This run uses the ASAP7 PDK with modified .lib files. The gates' delay, capacitance and power values were changed, so the results differ from those of the original ASAP7. The other PDK files (.lef, .gds, wire RC) are unchanged.

===== config.mk =====
export PLATFORM = asap7
export DESIGN_NAME = traffic_phase_ctrl
export DESIGN_NICKNAME = d
export VERILOG_FILES = /design/src/rtl/traffic_phase_ctrl.sv
export SDC_FILE = /design/constraint.sdc
export NUM_CORES = 1
export LEC_CHECK = 0
export BUFFER_PORTS_ARGS = -buffer_cell BUFx2_ASAP7_75t_R
export CORE_MARGIN = 1
export CORE_UTILIZATION = 67
export CORNER = WC
export CTS_BUF_LIST = BUFx8_ASAP7_75t_R
export CTS_CLUSTER_SIZE = 8
export DETAILED_ROUTE_END_ITERATION = 6
export PLACE_DENSITY = 0.89
export SLEW_MARGIN = 0
export SYNTH_ARGS = -nofsm -noshare
export SYNTH_HDL_FRONTEND = slang
export SYNTH_SLANG_ARGS = --single-unit
export WC_NLDM_LIB_FILES = /design/modified/asap7sc7p5t_AO_RVT_SS_nldm_211120.lib /design/modified/asap7sc7p5t_INVBUF_RVT_SS_nldm_220122.lib /design/modified/asap7sc7p5t_OA_RVT_SS_nldm_211120.lib /design/modified/asap7sc7p5t_SIMPLE_RVT_SS_nldm_211120.lib /design/modified/asap7sc7p5t_SEQ_RVT_SS_nldm_220123.lib

===== constraint.sdc =====
# times in ps, capacitances in fF
create_clock -name clock -period 2620 [get_ports clock]
set_input_delay 0 -clock clock [delete_from_list [all_inputs] [get_ports clock]]
set_output_delay 0 -clock clock [all_outputs]
set_load 1 [all_outputs]

===== src/rtl/traffic_phase_ctrl.sv =====
// N-approach traffic-light sequencer: GREEN -> YELLOW -> ALL-RED rotation with a latched
// pedestrian WALK phase and a flashing-yellow maintenance mode, timed by a free-running prescaler.
module traffic_phase_ctrl #(
  parameter int NUM_DIRS = 3,
  parameter int TW       = 8,
  parameter int TICK_DIV = 3330000,
  parameter int GREEN_T  = 10,
  parameter int YELLOW_T = 3,
  parameter int ALLRED_T = 1,
  parameter int WALK_T   = 5
) (
  input  logic                clock,
  input  logic                reset,
  input  logic                ped_req,
  input  logic                flash_mode,
  output logic [NUM_DIRS-1:0] red,
  output logic [NUM_DIRS-1:0] yellow,
  output logic [NUM_DIRS-1:0] green,
  output logic                walk,
  output logic [2:0]          dir,
  output logic                tick
);
  localparam int PW = $clog2(TICK_DIV);

  typedef enum logic [2:0] {
    S_GREEN  = 3'd0,
    S_YELLOW = 3'd1,
    S_ALLRED = 3'd2,
    S_WALK   = 3'd3,
    S_FLASH  = 3'd4
  } state_t;

  state_t              state_q, state_d;
  logic [2:0]          dir_q, dir_d, dir_nxt;
  logic [TW-1:0]       timer_q, timer_d, last;
  logic [PW-1:0]       presc_q, presc_d;
  logic                tick_q, tick_d;
  logic                ped_pend_q, ped_pend_d;
  logic                flash_ph_q, flash_ph_d;
  logic [NUM_DIRS-1:0] red_q, red_d, yellow_q, yellow_d, green_q, green_d, onehot;
  logic                walk_q, walk_d;
  logic                expire;

  always_comb begin
    presc_d = (presc_q == PW'(TICK_DIV - 1)) ? '0 : presc_q + PW'(1);
    tick_d  = (presc_d == PW'(TICK_DIV - 1));

    case (state_q)
      S_GREEN:  last = TW'(GREEN_T - 1);
      S_YELLOW: last = TW'(YELLOW_T - 1);
      S_WALK:   last = TW'(WALK_T - 1);
      default:  last = TW'(ALLRED_T - 1);
    endcase
    expire  = tick_q && (timer_q == last);
    dir_nxt = (dir_q == 3'(NUM_DIRS - 1)) ? 3'd0 : dir_q + 3'd1;

    state_d    = state_q;
    dir_d      = dir_q;
    flash_ph_d = tick_q ? ~flash_ph_q : flash_ph_q;
    ped_pend_d = ped_pend_q |
                 (ped_req && (state_q != S_WALK) && (state_q != S_FLASH));

    case (state_q)
      // A maintenance request ends GREEN early but always through YELLOW.
      S_GREEN:  if (flash_mode || expire) state_d = S_YELLOW;
      S_YELLOW: if (expire) state_d = S_ALLRED;
      S_ALLRED: begin
        if (expire) begin
          if (flash_mode) begin
            state_d = S_FLASH;
          end else if (ped_pend_q) begin
            state_d    = S_WALK;
            ped_pend_d = 1'b0;
          end else begin
            state_d = S_GREEN;
            dir_d   = dir_nxt;
          end
        end
      end
      S_WALK: begin
        if (expire) begin
          if (flash_mode) begin
            state_d = S_FLASH;
          end else begin
            state_d = S_GREEN;
            dir_d   = dir_nxt;
          end
        end
      end
      S_FLASH:  if (!flash_mode) state_d = S_ALLRED;
      default:  state_d = S_ALLRED;
    endcase

    if (state_d != state_q) timer_d = '0;
    else                    timer_d = tick_q ? timer_q + TW'(1) : timer_q;

    // Lamps are decoded from next state so they line up with the state register.
    onehot   = NUM_DIRS'(1) << dir_d;
    red_d    = '1;
    yellow_d = '0;
    green_d  = '0;
    walk_d   = 1'b0;
    case (state_d)
      S_GREEN: begin
        green_d = onehot;
        red_d   = ~onehot;
      end
      S_YELLOW: begin
        yellow_d = onehot;
        red_d    = ~onehot;
      end
      S_WALK:  walk_d = 1'b1;
      S_FLASH: begin
        red_d    = '0;
        yellow_d = {NUM_DIRS{flash_ph_d}};
      end
      default: ;
    endcase
  end

  always_ff @(posedge clock) begin
    if (reset) begin
      state_q    <= S_ALLRED;
      dir_q      <= 3'(NUM_DIRS - 1);
      timer_q    <= '0;
      presc_q    <= '0;
      tick_q     <= 1'b0;
      ped_pend_q <= 1'b0;
      flash_ph_q <= 1'b0;
      red_q      <= '1;
      yellow_q   <= '0;
      green_q    <= '0;
      walk_q     <= 1'b0;
    end else begin
      state_q    <= state_d;
      dir_q      <= dir_d;
      timer_q    <= timer_d;
      presc_q    <= presc_d;
      tick_q     <= tick_d;
      ped_pend_q <= ped_pend_d;
      flash_ph_q <= flash_ph_d;
      red_q      <= red_d;
      yellow_q   <= yellow_d;
      green_q    <= green_d;
      walk_q     <= walk_d;
    end
  end

  assign red    = red_q;
  assign yellow = yellow_q;
  assign green  = green_q;
  assign walk   = walk_q;
  assign dir    = dir_q;
  assign tick   = tick_q;

endmodule


===== asap7_excerpts/config.mk =====
# From asap7/config.mk (excerpt)
# The design's config.mk overrides what is set with ?=.
export DONT_USE_CELLS          = *x1p*_ASAP7* *xp*_ASAP7*
export DONT_USE_CELLS          += SDF* ICG*
export MIN_ROUTING_LAYER       ?= M2
export MIN_CLK_ROUTING_LAYER   ?= M4
export MAX_ROUTING_LAYER       ?= M7

===== asap7_excerpts/tech.lef =====
# From asap7/lef/asap7_tech_1x_201209.lef (excerpt)
LAYER M2
  TYPE ROUTING ;
  DIRECTION HORIZONTAL ;
  WIDTH 0.018 ;
  PITCH 0.045 0.036 ;
END M2
LAYER M3
  TYPE ROUTING ;
  DIRECTION VERTICAL ;
  PITCH 0.036 ;
  WIDTH 0.018 ;
END M3
LAYER M4
  TYPE ROUTING ;
  DIRECTION HORIZONTAL ;
  PITCH 0.048 ;
  WIDTH 0.024 ;
END M4
LAYER M5
  TYPE ROUTING ;
  DIRECTION VERTICAL ;
  PITCH 0.048 ;
  WIDTH 0.024 ;
END M5
LAYER M6
  TYPE ROUTING ;
  DIRECTION HORIZONTAL ;
  PITCH 0.064 ;
  WIDTH 0.032 ;
END M6
LAYER M7
  TYPE ROUTING ;
  DIRECTION VERTICAL ;
  PITCH 0.064 ;
  WIDTH 0.032 ;
  TYPE ROUTING ;
  DIRECTION VERTICAL ;
END M7
# From asap7/lef/asap7sc7p5t_28_R_1x_220121a.lef (excerpt)
SITE asap7sc7p5t
  CLASS CORE ;
  SIZE 0.054 BY 0.270 ;
END asap7sc7p5t

===== asap7_excerpts/setRC.tcl =====
# From asap7/setRC.tcl (excerpt)
# Resistance in kohm and capacitance in fF, per um of wire. Final timing uses extracted values instead.
set_layer_rc -layer M2 -resistance 4.62311E-02 -capacitance 1.84542E-01
set_layer_rc -layer M3 -resistance 3.63251E-02 -capacitance 1.53955E-01
set_layer_rc -layer M4 -resistance 2.03083E-02 -capacitance 1.89434E-01
set_layer_rc -layer M5 -resistance 1.93005E-02 -capacitance 1.71593E-01
set_layer_rc -layer M6 -resistance 1.18619E-02 -capacitance 1.76146E-01
set_layer_rc -layer M7 -resistance 1.25311E-02 -capacitance 1.47030E-01
set_wire_rc -signal -resistance 3.23151E-02 -capacitance 1.73323E-01
set_wire_rc -clock -resistance 5.13971E-02 -capacitance 1.44549E-01

===== asap7_excerpts/modified/cells.lib =====
/* Modified .lib (not the original ASAP7 values) */
/* Excerpt of the modified library that the flow read. Cells: for some kinds of gate, the type with
   the most total area after synthesis of the first run. It also covers part of the worst setup path
   after synthesis of the first run. Delay tables are given for some arcs of that path, cut to the
   rows and columns near its slews and loads. Where several tables fit an arc's edges, the slowest
   sets its delay; tables that set no delay on this path are left out. Further tables are examples,
   with their first few index points only. Units and nominal conditions, the same in each file, are
   given once. Everything else is left out. */
/* /design/modified/asap7sc7p5t_AO_RVT_SS_nldm_211120.lib (modified) */
library (asap7sc7p5t_AO_RVT_SS_nldm_211120) {
  delay_model : table_lookup;
  capacitive_load_unit (1,ff);
  leakage_power_unit : "1pW";
  time_unit : "1ps";
  voltage_unit : "1V";
  nom_voltage : 0.63;
  lu_table_template (delay_template_7x7_x1) {
    variable_1 : input_net_transition;
    variable_2 : total_output_net_capacitance;
  }
  cell (AO21x1_ASAP7_75t_R) {
    area : 0.08748;
    leakage_power () {
      value : 1595.57;
    }
    pin (Y) {
      direction : output;
      function : "(A1 * A2) + (B)";
      max_capacitance : 46.08;
      timing () {
        related_pin : "A1";
        timing_sense : positive_unate;
        timing_type : combinational;
        cell_rise (delay_template_7x7_x1) {
          index_1 ("5, 10, 20");
          index_2 ("0.72, 1.44");
          values ( \
            "44.4, 53.848", \
            "46.6721, 56.1257", \
            "51.0666, 60.4585" \
          );
        }
      }
    }
    pin (A1) {
      direction : input;
      capacitance : 0.550521;
    }
    pin (A2) {
      direction : input;
      capacitance : 0.56523;
    }
    pin (B) {
      direction : input;
      capacitance : 0.566181;
    }
  }
}
/* /design/modified/asap7sc7p5t_INVBUF_RVT_SS_nldm_220122.lib (modified) */
library (asap7sc7p5t_INVBUF_RVT_SS_nldm_211120) {
  lu_table_template (delay_template_7x7_x1) {
    variable_1 : input_net_transition;
    variable_2 : total_output_net_capacitance;
  }
  cell (BUFx2_ASAP7_75t_R) {
    area : 0.0729;
    leakage_power () {
      value : 1923.62;
    }
    pin (Y) {
      direction : output;
      function : "A";
      max_capacitance : 92.16;
      timing () {
        related_pin : "A";
        timing_sense : positive_unate;
        timing_type : combinational;
        cell_rise (delay_template_7x7_x1) {
          index_1 ("5, 10, 20");
          index_2 ("1.44, 2.88, 5.76");
          values ( \
            "34.9022, 42.4779, 56.2925", \
            "37.615, 45.2246, 58.8971", \
            "42.7527, 50.2937, 64.1211" \
          );
        }
      }
    }
    pin (A) {
      direction : input;
      capacitance : 0.531825;
    }
  }
  cell (INVx1_ASAP7_75t_R) {
    area : 0.04374;
    leakage_power () {
      value : 650.585;
    }
    pin (Y) {
      direction : output;
      function : "!A";
      max_capacitance : 46.08;
      timing () {
        related_pin : "A";
        timing_sense : negative_unate;
        timing_type : combinational;
        cell_rise (delay_template_7x7_x1) {
          index_1 ("5, 10, 20");
          index_2 ("0.72, 1.44, 2.88");
          values ( \
            "15.3015, 22.5199, 36.7732", \
            "18.0265, 25.2947, 39.5643", \
            "23.4234, 30.8444, 45.146" \
          );
        }
      }
    }
    pin (A) {
      direction : input;
      capacitance : 0.457225;
    }
  }
}
/* /design/modified/asap7sc7p5t_OA_RVT_SS_nldm_211120.lib (modified) */
library (asap7sc7p5t_OA_RVT_SS_nldm_211120) {
  lu_table_template (delay_template_7x7_x1) {
    variable_1 : input_net_transition;
    variable_2 : total_output_net_capacitance;
  }
  cell (OAI21x1_ASAP7_75t_R) {
    area : 0.11664;
    leakage_power () {
      value : 1374.63;
    }
    pin (Y) {
      direction : output;
      function : "(!A1 * !A2) + (!B)";
      max_capacitance : 46.08;
      timing () {
        related_pin : "A1";
        timing_sense : negative_unate;
        timing_type : combinational;
        cell_rise (delay_template_7x7_x1) {
          index_1 ("5, 10");
          index_2 ("0.72, 1.44, 2.88");
          values ( \
            "16.7744, 21.965, 32.1868", \
            "18.3404, 23.5064, 33.8016" \
          );
        }
      }
    }
    pin (A1) {
      direction : input;
      capacitance : 1.20304;
    }
    pin (A2) {
      direction : input;
      capacitance : 1.02301;
    }
    pin (B) {
      direction : input;
      capacitance : 1.36605;
    }
  }
}
/* /design/modified/asap7sc7p5t_SIMPLE_RVT_SS_nldm_211120.lib (modified) */
library (asap7sc7p5t_SIMPLE_RVT_SS_nldm_211120) {
  lu_table_template (delay_template_7x7_x1) {
    variable_1 : input_net_transition;
    variable_2 : total_output_net_capacitance;
  }
  power_lut_template (power_template_7x7_x1) {
    variable_1 : input_transition_time;
    variable_2 : total_output_net_capacitance;
  }
  cell (AND2x4_ASAP7_75t_R) {
    area : 0.1458;
    pin (Y) {
      direction : output;
      function : "(A * B)";
      max_capacitance : 184.32;
      timing () {
        related_pin : "B";
        timing_sense : positive_unate;
        timing_type : combinational;
        cell_rise (delay_template_7x7_x1) {
          index_1 ("40, 80, 160");
          index_2 ("2.88, 5.76");
          values ( \
            "56.8027, 65.192", \
            "70.0019, 78.6375", \
            "88.1962, 97.1957" \
          );
        }
      }
    }
    pin (A) {
      direction : input;
      capacitance : 0.943285;
    }
    pin (B) {
      direction : input;
      capacitance : 0.905724;
    }
  }
  cell (AND3x1_ASAP7_75t_R) {
    area : 0.08748;
    leakage_power () {
      value : 1251.47;
    }
    pin (Y) {
      direction : output;
      function : "(A * B * C)";
      max_capacitance : 46.08;
      internal_power () {
        related_pin : "C";
        rise_power (power_template_7x7_x1) {
          index_1 ("5, 10");
          index_2 ("0.72, 1.44");
          values ( \
            "0.0565397, 0.0586407", \
            "0.0551904, 0.0572447" \
          );
        }
      }
    }
    pin (A) {
      direction : input;
      capacitance : 0.543181;
    }
    pin (B) {
      direction : input;
      capacitance : 0.506022;
    }
    pin (C) {
      direction : input;
      capacitance : 0.50524;
    }
  }
  cell (NAND2x1_ASAP7_75t_R) {
    area : 0.08748;
    leakage_power () {
      value : 1193.28;
    }
    pin (Y) {
      direction : output;
      function : "(!A) + (!B)";
      max_capacitance : 46.08;
      timing () {
        related_pin : "A";
        timing_sense : negative_unate;
        timing_type : combinational;
        cell_rise (delay_template_7x7_x1) {
          index_1 ("5, 10");
          index_2 ("0.72, 1.44");
          values ( \
            "28.8337, 37.9765", \
            "32.0009, 41.2222" \
          );
        }
      }
      internal_power () {
        related_pin : "B";
        rise_power (power_template_7x7_x1) {
          index_1 ("5, 10, 20");
          index_2 ("0.72, 1.44");
          values ( \
            "0.116125, 0.119758", \
            "0.111356, 0.115904", \
            "0.107653, 0.110106" \
          );
        }
      }
    }
    pin (A) {
      direction : input;
      capacitance : 0.961895;
    }
    pin (B) {
      direction : input;
      capacitance : 0.961422;
    }
  }
  cell (NOR2x1_ASAP7_75t_R) {
    area : 0.08748;
    leakage_power () {
      value : 1109.07;
    }
    pin (Y) {
      direction : output;
      function : "(!A * !B)";
      max_capacitance : 46.08;
      timing () {
        related_pin : "A";
        timing_sense : negative_unate;
        timing_type : combinational;
        cell_rise (delay_template_7x7_x1) {
          index_1 ("5, 10");
          index_2 ("0.72, 1.44, 2.88");
          values ( \
            "15.7575, 21.0121, 31.4067", \
            "17.6018, 22.8954, 33.3326" \
          );
        }
      }
    }
    pin (A) {
      direction : input;
      capacitance : 0.996617;
    }
    pin (B) {
      direction : input;
      capacitance : 1.01299;
    }
  }
  cell (OR3x1_ASAP7_75t_R) {
    area : 0.08748;
    leakage_power () {
      value : 733.061;
    }
    pin (Y) {
      direction : output;
      function : "(A) + (B) + (C)";
      max_capacitance : 46.08;
    }
    pin (A) {
      direction : input;
      capacitance : 0.565654;
    }
    pin (B) {
      direction : input;
      capacitance : 0.52623;
    }
    pin (C) {
      direction : input;
      capacitance : 0.526767;
    }
  }
  cell (OR3x2_ASAP7_75t_R) {
    area : 0.10206;
    pin (Y) {
      direction : output;
      function : "(A) + (B) + (C)";
      max_capacitance : 92.16;
      timing () {
        related_pin : "C";
        timing_sense : positive_unate;
        timing_type : combinational;
        cell_fall (delay_template_7x7_x1) {
          index_1 ("20, 40, 80");
          index_2 ("2.88, 5.76, 11.52");
          values ( \
            "86.1438, 99.8811, 122.453", \
            "91.0746, 104.777, 127.373", \
            "100.145, 113.921, 136.566" \
          );
        }
      }
    }
    pin (A) {
      direction : input;
      capacitance : 0.566232;
    }
    pin (B) {
      direction : input;
      capacitance : 0.524023;
    }
    pin (C) {
      direction : input;
      capacitance : 0.554445;
    }
  }
  cell (OR4x2_ASAP7_75t_R) {
    area : 0.11664;
    pin (Y) {
      direction : output;
      function : "(A) + (B) + (C) + (D)";
      max_capacitance : 92.16;
      timing () {
        related_pin : "D";
        timing_sense : positive_unate;
        timing_type : combinational;
        cell_fall (delay_template_7x7_x1) {
          index_1 ("20, 40, 80, 160");
          index_2 ("1.44, 2.88, 5.76, 11.52");
          values ( \
            "99.1942, 109.095, 124.522, 149.236", \
            "103.417, 113.308, 128.743, 153.407", \
            "111.208, 121.104, 136.461, 161.135", \
            "122.234, 132.566, 148.504, 173.792" \
          );
        }
      }
    }
    pin (A) {
      direction : input;
      capacitance : 0.568977;
    }
    pin (B) {
      direction : input;
      capacitance : 0.523001;
    }
    pin (C) {
      direction : input;
      capacitance : 0.520558;
    }
    pin (D) {
      direction : input;
      capacitance : 0.538984;
    }
  }
  cell (XNOR2x1_ASAP7_75t_R) {
    area : 0.17496;
    pin (Y) {
      direction : output;
      function : "(A * B) + (!A * !B)";
      max_capacitance : 46.08;
      timing () {
        related_pin : "B";
        timing_sense : negative_unate;
        timing_type : combinational;
        when : "!A";
        cell_rise (delay_template_7x7_x1) {
          index_1 ("40, 80");
          index_2 ("0.72, 1.44, 2.88");
          values ( \
            "37.197, 46.1271, 61.7426", \
            "46.1688, 57.1365, 76.127" \
          );
        }
      }
    }
    pin (A) {
      direction : input;
      capacitance : 1.40703;
    }
    pin (B) {
      direction : input;
      capacitance : 1.41594;
    }
  }
  cell (XOR2x2_ASAP7_75t_R) {
    area : 0.16038;
    leakage_power () {
      value : 2896.55;
    }
    pin (Y) {
      direction : output;
      function : "(A * !B) + (!A * B)";
      max_capacitance : 92.16;
    }
    pin (A) {
      direction : input;
      capacitance : 0.855728;
    }
    pin (B) {
      direction : input;
      capacitance : 0.910168;
    }
  }
}
/* /design/modified/asap7sc7p5t_SEQ_RVT_SS_nldm_220123.lib (modified) */
library (asap7sc7p5t_SEQ_RVT_SS_nldm_220123) {
  lu_table_template (delay_template_7x7) {
    variable_1 : input_net_transition;
    variable_2 : total_output_net_capacitance;
  }
  power_lut_template (passive_power_template_7x1) {
    variable_1 : input_transition_time;
  }
  cell (DFFHQNx1_ASAP7_75t_R) {
    area : 0.2916;
    leakage_power () {
      value : 2738.97;
    }
    pin (QN) {
      direction : output;
      function : "IQN";
      max_capacitance : 46.08;
      timing () {
        related_pin : "CLK";
        timing_sense : non_unate;
        timing_type : rising_edge;
        cell_fall (delay_template_7x7) {
          index_1 ("5, 10");
          index_2 ("1.44, 2.88, 5.76");
          values ( \
            "110.47, 129.171, 156.398", \
            "113.056, 131.776, 159.01" \
          );
        }
      }
    }
    pin (CLK) {
      direction : input;
      capacitance : 0.509167;
      internal_power () {
        when : "(!D * !QN)";
        fall_power (passive_power_template_7x1) {
          index_1 ("5, 10, 20");
          values ( \
            "0.370068, 0.368343, 0.364984" \
          );
        }
      }
    }
    pin (D) {
      direction : input;
      capacitance : 0.598188;
    }
    ff (IQN,IQNN) {
      clocked_on : "CLK";
      next_state : "!D";
    }
  }
}

(results with the modified .lib)
* Cells and area after synthesis of the first run, for the excerpt's cell types
** Cells by type
- DFFHQNx1 :: number 49, total area 14.288 sq um
- AND3x1 :: number 31, total area 2.712 sq um
- NAND2x1 :: number 23, total area 2.012 sq um
- OR3x1 :: number 21, total area 1.837 sq um
- INVx1 :: number 40, total area 1.750 sq um
- OAI21x1 :: number 13, total area 1.516 sq um
- XOR2x2 :: number 8, total area 1.283 sq um
- NOR2x1 :: number 14, total area 1.225 sq um
- AO21x1 :: number 13, total area 1.137 sq um
- BUFx2 :: number 9, total area 0.656 sq um
- OR4x2 :: number 3, total area 0.350 sq um
- XNOR2x1 :: number 1, total area 0.175 sq um
- AND2x4 :: number 1, total area 0.146 sq um
- OR3x2 :: number 1, total area 0.102 sq um
- types not in the excerpt (18) :: number 90, total area 9.842 sq um
- total :: number 317, total area 39.031 sq um

* Worst setup path after synthesis of the first run, arc by arc
No wires, ideal clock.
** Launch
- Kind :: reg2reg
- Clock arrival at the launching flip-flop :: 0.0 ps
** Arcs
- DFFHQNx1 :: pins CLK to QN, edges rise to fall, input slew 0.0 ps, fanout 6, load 4.08 fF, cell delay 137.9 ps, output arrival 137.9 ps
- OR5x2 :: pins A to Y, edges fall to fall, input slew 94.5 ps, fanout 5, load 3.02 fF, cell delay 138.6 ps, output arrival 276.5 ps
- OR4x2 :: pins D to Y, edges fall to fall, input slew 57.7 ps, fanout 5, load 3.02 fF, cell delay 117.5 ps, output arrival 394.0 ps
- OR4x2 :: pins D to Y, edges fall to fall, input slew 50.6 ps, fanout 4, load 2.50 fF, cell delay 112.7 ps, output arrival 506.8 ps
- OR4x2 :: pins D to Y, edges fall to fall, input slew 46.6 ps, fanout 4, load 2.97 fF, cell delay 115.1 ps, output arrival 621.9 ps
- OR3x2 :: pins C to Y, edges fall to fall, input slew 50.5 ps, fanout 6, load 4.33 fF, cell delay 100.4 ps, output arrival 722.3 ps
- OR3x1 :: pins C to Y, edges fall to fall, input slew 52.6 ps, fanout 2, load 1.91 fF, cell delay 81.5 ps, output arrival 803.8 ps
- XNOR2x1 :: pins B to Y, edges fall to rise, input slew 43.4 ps, fanout 1, load 0.91 fF, cell delay 40.3 ps, output arrival 844.1 ps
- AND2x4 :: pins B to Y, edges rise to rise, input slew 54.1 ps, fanout 1, load 0.60 fF, cell delay 54.8 ps, output arrival 898.8 ps
** At the end point
- Data arrival time :: 898.8 ps
- Data required time :: 2577.9 ps
- Slack :: 1679.1 ps

(results with the modified .lib)
==> results of run 1 <==
==> state kept, by name, indices dropped and copies added, names as in the netlist, 3 cells and up <==
| name | cells |
|---|---|
| red | 3 |
| presc_q | 22 |
| green | 3 |
| dir | 3 |
| timer_q | 8 |
| yellow | 3 |
| state_q | 3 |
==> Yosys cell counts (all sizes together) <==
cell type  number
AO211           2
OR4            11
INV            40
AND3           31
BUF            10
AND2           18
XNOR2           4
OA211           6
NOR2           14
OA33            1
AO21           13
OA21           13
OR3            22
NAND2          23
DFFHQN         49
AND5            5
NOR3            1
XOR2            8
OR2             9
AOI21           5
OAI21          13
OR5             4
AND4           13
AO22            2
==> report_power, final <==
group	internal, mW	switching, mW	total [mW]	leakage, nW
Sequential	0.0143	0.000181	0.0146	111
Clock	0.00464	0.00732	0.0120	25.3
Combinational	0.000363	0.000566	0.00130	375
Total	0.0193	0.00806	0.0278	512
==> per-stage QoR <==
step / hold WS [ps] / setup slack [ps] / instance area, um2 / utilization (%) / std cells
final: 8.25 / 1589 / 43.4 / 78.7 / 390
after global placement: 55.8 / 1634 / 41.1 / 74.6 / 378
after CTS: 4.39 / 1603 / 43.4 / 78.7 / 390
after floorplan: -8.40 / 1679 / 39.0 / - / 317
after detailed placement: 53.3 / 1609 / 41.1 / 74.6 / 378
after global routing: 6.65 / 1562 / 43.4 / 78.7 / 390
==> routing by layer <==
layer,share of wire (%),routed length (um)
M2,39,271
M7,0,0
M4,10,71
M3,49,341
M6,0,0
M5,0.87,6
==> final cells by class <==
type	instances	area (um2)
fillers	270	11.7
clock inverters	3	1.11
inverters	40	1.76
multi-input cells	218	22.2
well taps	54	1.57
clock buffers	5	0.875
repair buffers	21	1.53
flip-flops and latches	49	14.3
==> worst max-delay path by stage <==
stage | to | slack (ps) | cells past startpoint
6_report | timer_q[1] | 1589 | 8
5_1_grt | timer_q[3] | 1562 | 8
4_1_cts | timer_q[1] | 1603 | 8
3_5_place_dp | timer_q[1] | 1609 | 8
3_3_place_gp | timer_q[2] | 1634 | 8
2_1_floorplan | presc_q[21] | 1679 | 8
==> cell families (layout without fill, tap and decap cells) <==
logic type,Yosys count,count (layout)
flip-flops,49,49
buffers and inverters,50,69
XOR/XNOR,12,12
AND/OR/NAND/NOR,151,151
AO/OA/AOI/OAI,55,55
==> worst max-delay path: stages (launching register included) <==
cell and delay (ps):
DFFHQNx1 191, INVx1 108, AO21x1 122, AO21x1 128, OR4x1 94, AO22x1 105
INVx1 38, AND4x1 126, AND3x1 90
==> timing repair <==
action,CTS,global route
hold buffers,4,0
setup buffers,0,0
hold endpoints to repair,4,0
==> results.cfg, run 1 <==
[floorplanning]
core_area_um2 = 55.1
die_area_um2 = 92.8
die_x_um = 9.63
start_util_pct = 70.8
die_h_um = 9.63
row_count = 27
ios = 18

[critical_path]
startpoint_type = register
r2r-end = timer_q[1]
reg2reg_from = state_q[2]
ff2ff_path_depth = 8
crit_type = reg2reg
cp-end-kind = register
worstSetupStartpoint = state_q[2]
arrival_ps = 1111
crit_fanout = 12
required_ps = 2701
r2r_slack_ps = 1589

[clock_network]
clockBufferDepth = 2
cts_resized = 0
clkLatencyLatePin_ps = 107
cts_buffers = 5
cts-root-buf = BUFx8
htree_levels = 2
cts.sinks = 49
cts_tree = done
clk_pin_slew_ps = 43

[hold_path]
min_path_cells = 4
hold_path_class = in2reg
hp-start = reset
hold_end = state_q[0]

[place]
dp_hpwl_um = 508
place_congestion = 0.584
io_buffers = 17

[synth]
synth_xor_area_share_pct = 4.97
yosysTopAreaCell = DFFHQNx1
yosys_warnings = 1
syn_nets = 321
synthSimpleGateAreaFrac_pct = 36.3
synth_cells = 317
avgSynthCellArea_um2 = 0.123
yosysTopAreaCellShare_pct = 36.6
synth_compound_area_share_pct = 15.7
synth.cell_area_um2 = 39.0
yosysSeqAreaShare_pct = 36.6
synth_comb_area_leader = simple AND/OR/NAND/NOR gates
yosysUniqueCellTypes = 32
synthTopCellsByArea = DFFHQNx1 37%, AND3x1 6.9%, NAND2x1 5.2%, OR3x1 4.7%, INVx1 4.5%
synth-seq-cells = 49
synth_fa_ha_area_share_pct = 0

[sta]
fin_crit_sh_pct = 39.3
slew_headroom_pct = 31.4
hold_viol = 0
worst_pin_slew_ps = 220
min_period_ps = 1031
maxClockFrequency_mhz = 970
drv_slew = 0
rsz0062_at_grt = no
setup_viol = 0
skew_ps = 7.58
setup_tns_ps = 0

[finish]
mostFrequentLayoutCells = 49 x DFFHQNx1, 39 x INVx1, 31 x AND3x1
area_growth_pct = 11.2
final_common_cell = DFFHQNx1
final_nets = 339
drive_gt1_share_pct = 28.9
diodes = 0

[global_routing]
grt_pass1_wl_um = 1130
grt_use_m2_pct = 22.6
use_m3_pct = 19.5
grt_max_degree = 24
m4_usage_pct = 2.31
grt-busiest-layer = M2
grt_use_total_pct = 9.48
overflow = 0
grt_pass1_vias = 2585

[routing]
via_per_inst = 7.19
drt-initial-drc-count = 90
wirelength_um = 690
avgRoutedWirePerCell_um = 1.77
antenna_left = 0
drc_errors = 0
dr_total_vias = 2804
firstDrtPassIters = 4

[power_and_ir_drop]
finalPower_uw = 27.8
leakage_nw = 512
ir_drop_mv = 0.287
powerDensity_nw_per_um2 = 642

[flow_run]
drv_cap = 0

[status]
outcome = finished clean
No activity file was read; power rests on OpenSTA's default activity.
==> run 2: changes to the inputs <==
CORE_UTILIZATION = 62   (was 67)
PLACE_DENSITY = 0.83   (was 0.89)
clock period = 1000 ps   (was 2620 ps; I/O delays follow)
(results with the modified .lib)
==> results.cfg, run 2 (same netlist as run 1, synthesis figures left out) <==
[status]
outcome = finished clean

[hold_path]
hold_path_class = in2reg
hp-start = reset
hold_end = state_q[0]
min_path_cells = 4

[sta]
hold_ws_ps = 8.09
setup_viol = 0
drv_slew = 0
rsz0062_at_grt = no
slew_headroom_pct = 32.1
hold_viol = 0
maxClockFrequency_mhz = 1060
min_period_ps = 945
setup_tns_ps = 0
skew_ps = 7.46
worst_pin_slew_ps = 217
layout_setup_ws_ps = 55.0
fin_crit_sh_pct = 94.5

[finish]
final_util_pct = 71.8
final_cells = 406
top_regs = presc_q x22, timer_q x8
final_nets = 351
largest_register_ffs = 22
drive_gt1_share_pct = 31.3
area_growth_pct = 13.6
mostFrequentLayoutCells = 49 x DFFHQNx1, 39 x INVx1, 33 x BUFx2
fin_area_um2 = 44.3
top_register = presc_q
diodes = 0
final_common_cell = DFFHQNx1

[clock_network]
cts.sinks = 49
cts_tree = done
htree_levels = 2
cts-root-buf = BUFx8
clkLatencyLatePin_ps = 108
clk_pin_slew_ps = 44
clockBufferDepth = 2
cts_buffers = 5

[global_routing]
grt_pass1_vias = 2604
grt_use_m2_pct = 19.2
grt-busiest-layer = M2
grt_pass1_wl_um = 1090
overflow = 0
grt_use_total_pct = 8.35
m4_usage_pct = 1.74
use_m3_pct = 17.5
grt_max_degree = 24

[place]
dpl.cell_count = 394
dp_hpwl_um = 504
io_buffers = 17
place_congestion = 0.582
post_dp_cell_area_um2 = 42.1
place_ws_ps = 72.7

[critical_path]
crit_fanout = 8
r2r_slack_ps = 55
arrival_ps = 1021
r2r-end = timer_q[1]
required_ps = 1076
reg2reg_from = state_q[0]
ff2ff_path_depth = 8
crit_type = reg2reg
startpoint_type = register
cp-end-kind = register

[floorplanning]
row_count = 29
die_h_um = 9.93
core_area_um2 = 61.7
die_x_um = 9.93
start_util_pct = 63.2
ios = 18
die_area_um2 = 98.7

[power_and_ir_drop]
finalPower_uw = 72.2
powerDensity_nw_per_um2 = 1630
leakage_nw = 532
ir_drop_mv = 0.767

[routing]
avgRoutedWirePerCell_um = 1.63
drt-initial-drc-count = 49
antenna_left = 0
drc_errors = 0
via_per_inst = 6.97
dr_total_vias = 2831
wirelength_um = 663
firstDrtPassIters = 4

[flow_run]
drv_cap = 0
run 2: cell types whose count changed in the layout (fill, tap and decap cells not counted):
cell          delta
CKINVDCx11       +1
CKINVDCx9p33     -1
BUFx2           +12
CKINVDCx10       -1
CKINVDCx8        +1
run 2: critical path, stage by stage, from the launching register on:
cell and delay, ps:
DFFHQNx1 176, AND3x1 108, AND4x1 84, AO21x1 113, OA211x2 77, OAI21x1 49, AO22x1 86, AND4x1 126
AND3x1 92
run 2: how the worst max path moves through the flow:
stage | cells after the start | startpoint | end
CTS | 8 | presc_q[4] | presc_q[21]
finish | 8 | state_q[0] | timer_q[1]
detailed placement | 8 | presc_q[4] | presc_q[21]
floorplan | 8 | presc_q[0] | presc_q[21]
global placement | 8 | presc_q[4] | presc_q[21]
global route | 8 | state_q[0] | timer_q[1]
run 2: final cells by class:
| class | instances | area, um2 |
|---|---|---|
| inverters | 40 | 1.76 |
| fillers | 314 | 17.4 |
| multi-input cells | 218 | 22.2 |
| flip-flops and latches | 49 | 14.3 |
| repair buffers | 33 | 2.41 |
| well taps | 58 | 1.69 |
| clock inverters | 3 | 1.05 |
| clock buffers | 5 | 0.875 |
run 2: timing repair:
item                                    in CTS  in global routing
endpoints found under the hold margin        4                  0
setup buffers                                0                  0
resized for setup                            0                  0
endpoints found under the setup margin       0                  0
hold buffers                                 4                  0
run 2: power breakdown:
part	switching, mW	internal, mW	total [mW]
sequential	0.000228	0.0374	0.0377
clock	0.0190	0.0121	0.0312
combinational	0.00181	0.00108	0.00329
run 2: layer usage:
layer / wire, um / vias to the layer above
M4: 56 / 16
M1: - / 1157
M3: 332 / 143
M7: 0 / -
M6: 0 / 0
M5: 11 / 0
M2: 262 / 1515
==> run 3: changes to the inputs <==
ABC_AREA = 1   (was unset)
CORE_UTILIZATION = 63   (was 62)
PLACE_DENSITY = unset   (was 0.83)
PLACE_DENSITY_LB_ADDON = 0.25   (was unset)
(results with the modified .lib)
==> results.cfg, run 3 <==
[finish]
final_cells = 494
top_register = presc_q
top_regs = presc_q x22, timer_q x8
fill_cells = 407
area_growth_pct = 8.34
diodes = 0
largest_register_ffs = 22
drive_gt1_share_pct = 20.8
final_nets = 435
mostFrequentLayoutCells = 90 x INVx1, 78 x NOR2x1, 49 x DFFHQNx1
final_common_cell = INVx1

[sta]
drv_slew = 0
hold_viol = 0
fin_crit_sh_pct = 91.7
min_period_ps = 917
skew_ps = 5.78
worst_pin_slew_ps = 235
maxClockFrequency_mhz = 1090
slew_headroom_pct = 26.5
setup_viol = 0
setup_tns_ps = 0
rsz0062_at_grt = no

[clock_network]
clk_pin_slew_ps = 39
cts.sinks = 49
cts_buffers = 5
clockBufferDepth = 2
clkLatencyLatePin_ps = 104
htree_levels = 2
cts-root-buf = BUFx8
cts_setup_buffers = 0
cts_tree = done

[synth]
ys_async_sr_fraction_pct = 0
yosysMostFrequentCell = INVx1
yosysSeqAreaShare_pct = 30.1
syn_nets = 410
synth-seq-cells = 49
synthTopCellsByCount = 89 x INVx1, 78 x NOR2x1, 49 x DFFHQNx1
synth.cell_area_um2 = 47.5
yosysUniqueCellTypes = 29
yosys_warnings = 1
ys.flop_type = DFFHQNx1
synthTopCellsByArea = DFFHQNx1 30%, NOR2x1 14%, NOR3x1 11%, OAI21x1 9.1%, INVx1 8.2%
yosysTopAreaCellShare_pct = 30.1
avgSynthCellArea_um2 = 0.117
yosysTopAreaCell = DFFHQNx1
synth_cells = 406

[place]
io_buffers = 17
dpl.cell_count = 483
dp_hpwl_um = 577
place_congestion = 0.511

[power_and_ir_drop]
powerDensity_nw_per_um2 = 1310
ir_drop_mv = 0.772
finalPower_uw = 67.6
leakage_nw = 581

[routing]
wl_m4_um = 47
wl_m3_um = 330
routed.top_layer = M5
wirelength_um = 692
drt-m2-wl_um = 302
drc_errors = 0
via_per_inst = 5.98
avgRoutedWirePerCell_um = 1.40
drt-initial-drc-count = 26
firstDrtPassIters = 2
dr_total_vias = 2956
antenna_left = 0

[floorplanning]
die_area_um2 = 114
core_area_um2 = 72.3
die_h_um = 10.7
die_x_um = 10.7
start_util_pct = 65.7
row_count = 31
ios = 18

[critical_path]
required_ps = 1099
crit_chain = NOR3x2 -> INVx5 -> NOR2x2 -> NOR2x2 -> NOR2x2 -> NAND2x2 -> NOR2x1 -> INVx2 -> OAI21x1 -> NOR2x2 -> INVx8 -> NAND2x2 -> INVx2 -> OAI21x1 -> NOR3x1
startpoint_type = register
arrival_ps = 1016
crit_top_cell = NOR2x2
crit_fanout = 8
crit_type = reg2reg
slowest_delay_ps = 216
cp-end-kind = register
crit_slowest_cell = DFFHQNx1

[flow_run]
drv_cap = 0

[status]
outcome = finished clean

[global_routing]
grt_pass1_wl_um = 1180
grt_pass1_vias = 2767
grt_use_total_pct = 7.90
overflow = 0
grt_max_degree = 15

[hold_path]
hold_path_class = in2reg
run 3: cell types whose count changed after synthesis, sizes merged, moves of 13 or more:
cell,before,now
AND3,31,18
NOR3,1,34
OR3,22,2
NOR2,14,85
INV,40,100
OAI21,13,37
run 3: path summary, 6_finish.rpt:
| check | start | endpoint | slack (ps) | depth (start not counted) |
|---|---|---|---|---|
| setup / recovery | state_q[0] | timer_q[1] | 83 | 15 |
| hold / removal | reset | presc_q[1] | 8 | 4 |
| setup reg to reg | state_q[0] | timer_q[1] | 83 | 15 |
| hold reg to reg | presc_q[3] | presc_q[3] | 147 | 2 |
run 3: routing by layer:
| layer | track usage, % | up-vias |
|---|---|---|
| M7 | 0 | - |
| M6 | 0 | 0 |
| M5 | 1.39 | 0 |
| M4 | 2.09 | 9 |
| M3 | 15.5 | 89 |
| M2 | 19.4 | 1575 |
| M1 | - | 1283 |
run 3: worst max-delay path: cells and delay by family (launching register included):
kind,cells,cell delay (ps)
compound gates,2,127
buf+inv,4,133
flops,1,216
simple gates,9,430
run 3: logic make-up after synthesis:
| kind of cell | count (synthesis) | share of synthesized area (%) |
|---|---|---|
| AOI/OAI and AO/OA | 63 | 14.9 |
| xor gates and xnor gates | 11 | 3.71 |
| buffers and inverters | 108 | 12.0 |
| DFF | 49 | 30.1 |
| and+or+nand+nor | 175 | 39.3 |
run 3: final cells by class:
type	count	area, um2	area share [%]
multi-input combinational	249	27.5	53.5
sequential	49	14.3	27.7
inverter	100	4.90	9.51
timing repair buffer	26	1.90	3.68
tap	62	1.81	3.51
clock buffer	5	0.875	1.70
clock inverter	3	0.204	0.396
run 3: repair_timing:
action | CTS | global route
endpoints found under the hold margin | 5 | 0
gates resized for setup | 0 | 0
hold buffers | 3 | 0
run 3: stage by stage:
stage	hold slack, ps	util, %	setup slack [ps]	instance area (um2)
after floorplan	60.7	-	140	47.5
after global placement	60.4	69.4	108	50.2
after detailed placement	59.6	69.4	85.0	50.2
after CTS	9.95	71.2	82.9	51.5
after global routing	7.56	71.2	49.2	51.5
final	7.94	71.2	82.7	51.5
run 3: power by group:
part           total, mW  switching (mW)  internal [mW]  leakage, nW
registers         0.0377        0.000260         0.0374          111
clock network     0.0267          0.0159         0.0108         19.4
logic            0.00317         0.00193       0.000792          450
